[config.mk]
export PLATFORM = asap7
export DESIGN_NAME = stopwatch_ctrl
export DESIGN_NICKNAME = d
export VERILOG_FILES = /design/src/rtl/stopwatch_pkg.sv /design/src/rtl/button_debounce.sv /design/src/rtl/stopwatch_ctrl.sv
export SDC_FILE = /design/constraint.sdc
export NUM_CORES = 1
export LEC_CHECK = 0
export ABC_AREA = 1
export BUFFER_PORTS_ARGS = -buffer_cell BUFx2_ASAP7_75t_R
export CAP_MARGIN = 25
export CORE_ASPECT_RATIO = 1.1
export CORE_MARGIN = 1
export CORE_UTILIZATION = 55
export CORNER = WC
export DETAILED_ROUTE_END_ITERATION = 8
export PLACE_DENSITY = 0.79
export REMOVE_ABC_BUFFERS = 1
export SLEW_MARGIN = 20
export SYNTH_ARGS = -nofsm -noshare
export SYNTH_HDL_FRONTEND = slang
export SYNTH_SLANG_ARGS = --single-unit
[constraint.sdc]
# times in ps, capacitances in fF
create_clock -name CLOCK_50 -period 400 [get_ports CLOCK_50]
set_input_delay 80 -clock CLOCK_50 [delete_from_list [all_inputs] [get_ports CLOCK_50]]
set_output_delay 80 -clock CLOCK_50 [all_outputs]
set_load 3 [all_outputs]
[src/rtl/stopwatch_pkg.sv]
// Stopwatch control shared types: FSM state encoding
// and default timing constants for stopwatch_ctrl.
package stopwatch_pkg;

  typedef enum logic [1:0] {
    IDLE  = 2'b00,
    RUN   = 2'b01,
    PAUSE = 2'b10
  } sw_state_e;

  localparam int unsigned DEF_CLK_HZ     = 50000000;
  localparam int unsigned DEF_DEB_CYCLES = 1000000;

endpackage

[src/rtl/button_debounce.sv]
// One button: 2-FF sync, debouncer, one-cycle press pulse.
// Ports: clk, rst (sync high), btn_n (raw, active-low), press.
module button_debounce
  import stopwatch_pkg::*;
#(
  parameter int unsigned DEB_CYCLES = DEF_DEB_CYCLES
) (
  input  logic clk,
  input  logic rst,
  input  logic btn_n,
  output logic press
);

  localparam int CW = $clog2(DEB_CYCLES + 1);
  localparam logic [CW-1:0] LAST = CW'(DEB_CYCLES - 1);

  logic [1:0]    sync;
  logic          level;
  logic [CW-1:0] cnt;

  always_ff @(posedge clk) begin
    if (rst) begin
      sync  <= 2'b11;
      level <= 1'b1;
      cnt   <= '0;
      press <= 1'b0;
    end else begin
      sync  <= {sync[0], btn_n};
      press <= 1'b0;
      if (sync[1] != level) begin
        if (cnt == LAST) begin
          level <= sync[1];
          cnt   <= '0;
          // only the released->pressed edge is an event
          press <= level;
        end else begin
          cnt <= cnt + 1'b1;
        end
      end else begin
        cnt <= '0;
      end
    end
  end

endmodule

[src/rtl/stopwatch_ctrl.sv]
// Stopwatch control FSM: start/stop/clear buttons -> tick, clr.
// Ports: CLOCK_50, RESET, BUTTON[1:0], tick, clr, state, disp_hold.
// Optional lap hold: define STOPWATCH_LAP_EN.
module stopwatch_ctrl
  import stopwatch_pkg::*;
#(
  parameter int unsigned CLK_HZ     = DEF_CLK_HZ,
  parameter int unsigned DEB_CYCLES = DEF_DEB_CYCLES
) (
  input  logic       CLOCK_50,
  input  logic       RESET,
  input  logic [1:0] BUTTON,
  output logic       tick,
  output logic       clr,
  output logic [1:0] state,
  output logic       disp_hold
);

  localparam int PW = $clog2(CLK_HZ);
  localparam logic [PW-1:0] TERM = PW'(CLK_HZ - 1);

  logic [1:0]    ev;
  sw_state_e     st;
  logic [PW-1:0] presc;
  logic          ev_ss;
  logic          ev_clr;

  for (genvar i = 0; i < 2; i++) begin : g_btn
    button_debounce #(
      .DEB_CYCLES(DEB_CYCLES)
    ) u_deb (
      .clk  (CLOCK_50),
      .rst  (RESET),
      .btn_n(BUTTON[i]),
      .press(ev[i])
    );
  end

  assign ev_ss  = ev[1];
  assign ev_clr = ev[0];
  assign state  = st;

`ifdef STOPWATCH_LAP_EN
  logic hold;
  assign disp_hold = hold;
`else
  assign disp_hold = 1'b0;
`endif

  always_ff @(posedge CLOCK_50) begin
    if (RESET) begin
      st    <= IDLE;
      presc <= '0;
      tick  <= 1'b0;
      clr   <= 1'b0;
`ifdef STOPWATCH_LAP_EN
      hold  <= 1'b0;
`endif
    end else begin
      // tick follows the current state, so a stop
      // at the terminal count still emits it
      tick <= (st == RUN) && (presc == TERM);
      clr  <= 1'b0;
      if (st == RUN)
        presc <= (presc == TERM) ? '0 : presc + 1'b1;
      unique case (st)
        IDLE: begin
          if (ev_clr)
            clr <= 1'b1;
          else if (ev_ss)
            st <= RUN;
        end
        PAUSE: begin
          if (ev_clr) begin
            st    <= IDLE;
            presc <= '0;
            clr   <= 1'b1;
          end else if (ev_ss) begin
            st <= RUN;
          end
        end
        RUN: begin
          if (ev_ss) begin
            st <= PAUSE;
`ifdef STOPWATCH_LAP_EN
            hold <= 1'b0;
          end else if (ev_clr) begin
            hold <= ~hold;
`endif
          end
        end
        default: begin
          st    <= IDLE;
          presc <= '0;
        end
      endcase
    end
  end

endmodule

==> flow_metrics.tcl <==
set metrics [dict create \
    outcome "completed" \
    clockBufferDepth 2 \
    core_um2 114 \
    final_area_um2 72.7 \
    hold_path_class "in2reg" \
    fmax_mhz 2580 \
    placedInstanceArea_um2 68.8 \
    layout-drive-gt1-share_pct 24.6 \
    p_int_w 0.000289 \
    cp-start-kind "register" \
    rsz0062_at_grt "no" \
    grt_max_degree 15 \
    rr_startpoint "presc[0]" \
    required_ps 472 \
    finalSetupViolCount 0 \
    skew_ps 7.19 \
    dr_total_vias 4103 \
    ys_ff_latch 78 \
    yosysTopAreaCell "DFFHQNx1" \
    pwr-share-clk_pct 47.7 \
    syn-cell-area_um2 64.1 \
    ctsHoldBuffers 0 \
    grt_pass1_wl_um 1660 \
    drc 0 \
    n_antenna_cell 0 \
    overflow 0 \
    cts_sinks 78 \
    syn_inst 522 \
    critPathCaptureType "register" \
    ys_warn_count 1 \
    pwr-share-seq_pct 50.0 \
    row_count 41 \
    die_x_um 12.3 \
    cts_root_buffer "BUFx4" \
    numPortBuffers 7 \
    viasPerCell 6.19 \
    instances_no_fill 663 \
    cap_violations 0 \
    criticalPathCategory "reg2reg" \
    slew_headroom_pct 69.4 \
    die_area_um2 164 \
    final.period_utilization_pct 96.8 \
    wl_m3_um 498 \
    dp_hpwl_um 762 \
    drt-total-wl_um 965 \
    final-hold-violation-count 0 \
    drv_slew 0 \
    ys_seq_area_share_pct 35.5 \
    powerDensity_mw_per_mm2 4990 \
    grt_usage_pct 7.67 \
    dp.cells 637 \
    leakage_nw 884 \
    grt_pass1_vias 3878 \
    synthTopCellsByArea "DFFHQNx1, NOR2x1, NAND2x1" \
    wl_m2_um 398 \
    switching_power_w 0.0000734 \
    critPathMaxFanout 10 \
    num-nets-final 580 \
    gp_congestion 0.529 \
    ant_nets 0 \
    ir_drop_mv 3.20 \
    m4_length_um 55 \
    clk_latency_ps 94 \
    worst_pin_slew_ps 97.9 \
    area_growth_pct 13.5 \
    synth.avg_cell_area_um2 0.123 \
    fp.dieH_um 13.3 \
    htreeDepth 3 \
    min_from "BUTTON[1]" \
    num_io_pins 9 \
    wire_per_inst_um 1.46 \
    swShare_pct 20.2 \
    drtPass1Iterations 3 \
    cts_tree "built" \
    arrival_ps 459 \
    drtIter0Drc 53 \
    synth_top_area_share_pct 35.5 \
    synthDistinctLibCells 30 \
    crit_path_start "presc[0]" \
    start_util_pct 56.4 \
    cts.clk_slew.worst_paths_ps 38 \
    comb_power_share_pct 2.3 \
    cts-buffers-inserted 9 \
    post-route-min-period_ps 387 \
]
## metrics by stage
| step | utilization (%) | TNS, ps | worst slack, ps | hold WS (ps) | total power, W |
|---|---|---|---|---|---|
| floorplan | - | -2118 | -90.2 | 67.4 | 0.000195 |
| global placement | 60.6 | -47.2 | -6.06 | 68.1 | 0.000197 |
| detailed placement | 60.6 | -148 | -16.5 | 67.8 | 0.000197 |
| CTS | 63.4 | 0 | 0.510 | 15.3 | 0.000364 |
| global route | 64.0 | 0 | 0.183 | 11.3 | 0.000370 |
| finish | 64.0 | 0 | 12.7 | 17.5 | 0.000363 |
## Yosys cell counts (all sizes together)
| cell type | number |
|---|---|
| AND2 | 31 |
| AND3 | 49 |
| AND4 | 15 |
| AO21 | 16 |
| AO32 | 1 |
| AOI21 | 17 |
| AOI211 | 2 |
| BUF | 10 |
| DFFHQN | 78 |
| INV | 82 |
| NAND2 | 66 |
| NAND3 | 17 |
| NOR2 | 79 |
| NOR3 | 17 |
| OA21 | 7 |
| OA211 | 1 |
| OAI21 | 15 |
| OR2 | 3 |
| OR3 | 4 |
| OR4 | 1 |
| TIELO | 1 |
| XOR2 | 10 |
## worst paths after layout
check | cells after the start | endpoint | slack (ps)
max | 7 | presc[23] | 13
max reg2reg | 7 | presc[23] | 13
min | 2 | g_btn[1].u_deb.sync[0] | 17
min reg2reg | 1 | g_btn[0].u_deb.sync[1] | 67
## sequential cells by signal, indices dropped and copies added (netlist names)
register,count
clr,1
g_btn.u_deb.cnt,40
g_btn.u_deb.level,2
g_btn.u_deb.press,2
g_btn.u_deb.sync,4
presc,26
state,2
tick,1
## routing by layer
| metal | up-vias | GRT usage [%] | share of wire, % |
|---|---|---|---|
| M1 | 1765 | - | - |
| M2 | 2193 | 17.4 | 41 |
| M3 | 133 | 15.9 | 52 |
| M4 | 12 | 2.06 | 5.7 |
| M5 | 0 | 1.88 | 1.3 |
| M6 | 0 | 0 | 0 |
| M7 | - | 0 | 0 |
## cell usage in the layout (no fill, tap or decap)
cell type	count
AND3x2	3
BUFx6f	2
AOI211x1	2
BUFx24	3
OR4x1	1
NOR3x1	17
AO21x1	16
NAND3x1	16
OA21x2	7
AND2x2	30
DFFHQNx1	78
CKINVDCx5p33	1
BUFx4f	2
AOI21x1	17
XOR2x2	10
AND2x4	1
OR2x2	3
OA211x2	1
INVx5	1
NAND3x2	1
NAND2x1	65
AND3x4	7
BUFx2	48
BUFx4	9
BUFx3	2
BUFx10	1
INVx4	1
AND4x1	15
OAI21x1	15
NAND2x2	1
NOR2x2	5
INVx2	4
AO32x1	1
INVx1	77
OR3x1	4
NOR2x1	74
AND3x1	39
TIELOx1	1
## critical path, cell delays in order (launching register included)
cell and delay, ps:
DFFHQNx1 98, NOR2x1 47, NAND2x1 50, NOR2x2 32, BUFx2 42, AOI21x1 22
BUFx6f 35, AND3x1 38
## kinds of logic (layout without fill, tap and decap cells)
logic type | Yosys count | in the layout | share of synthesized area [%]
simple gates | 282 | 282 | 44.8
xor+xnor | 10 | 10 | 2.50
compound gates | 59 | 59 | 10.0
flops | 78 | 78 | 35.5
buf+inv | 92 | 151 | 7.07
other cells | 1 | 1 | 0.0682
## repair_timing
item	CTS	global route
setup endpoints to repair	14	32
gates resized for setup	0	9
pin swaps	1	0
setup buffers	3	7
cloned	0	0
## power by group through the flow
stage,Combinational [W],Sequential [W],Clock [W]
after global placement,0.00000780,0.000189,0
after floorplan,0.00000539,0.000189,0
after global routing,0.00000886,0.000181,0.000180
after detailed placement,0.00000786,0.000189,0
final,0.00000847,0.000181,0.000173
after CTS,0.00000820,0.000182,0.000174
## final cells by class
class / count / area (um^2)
tie: 1 / 0.0437
clock inverter: 2 / 0.423
clock buffer: 14 / 2.55
multi-input combinational: 351 / 36.8
sequential: 78 / 22.7
timing repair buffer: 53 / 4.08
inverter: 82 / 3.69
tap: 82 / 2.39
fill: 564 / 40.8
(Power assumes the default switching activity.)
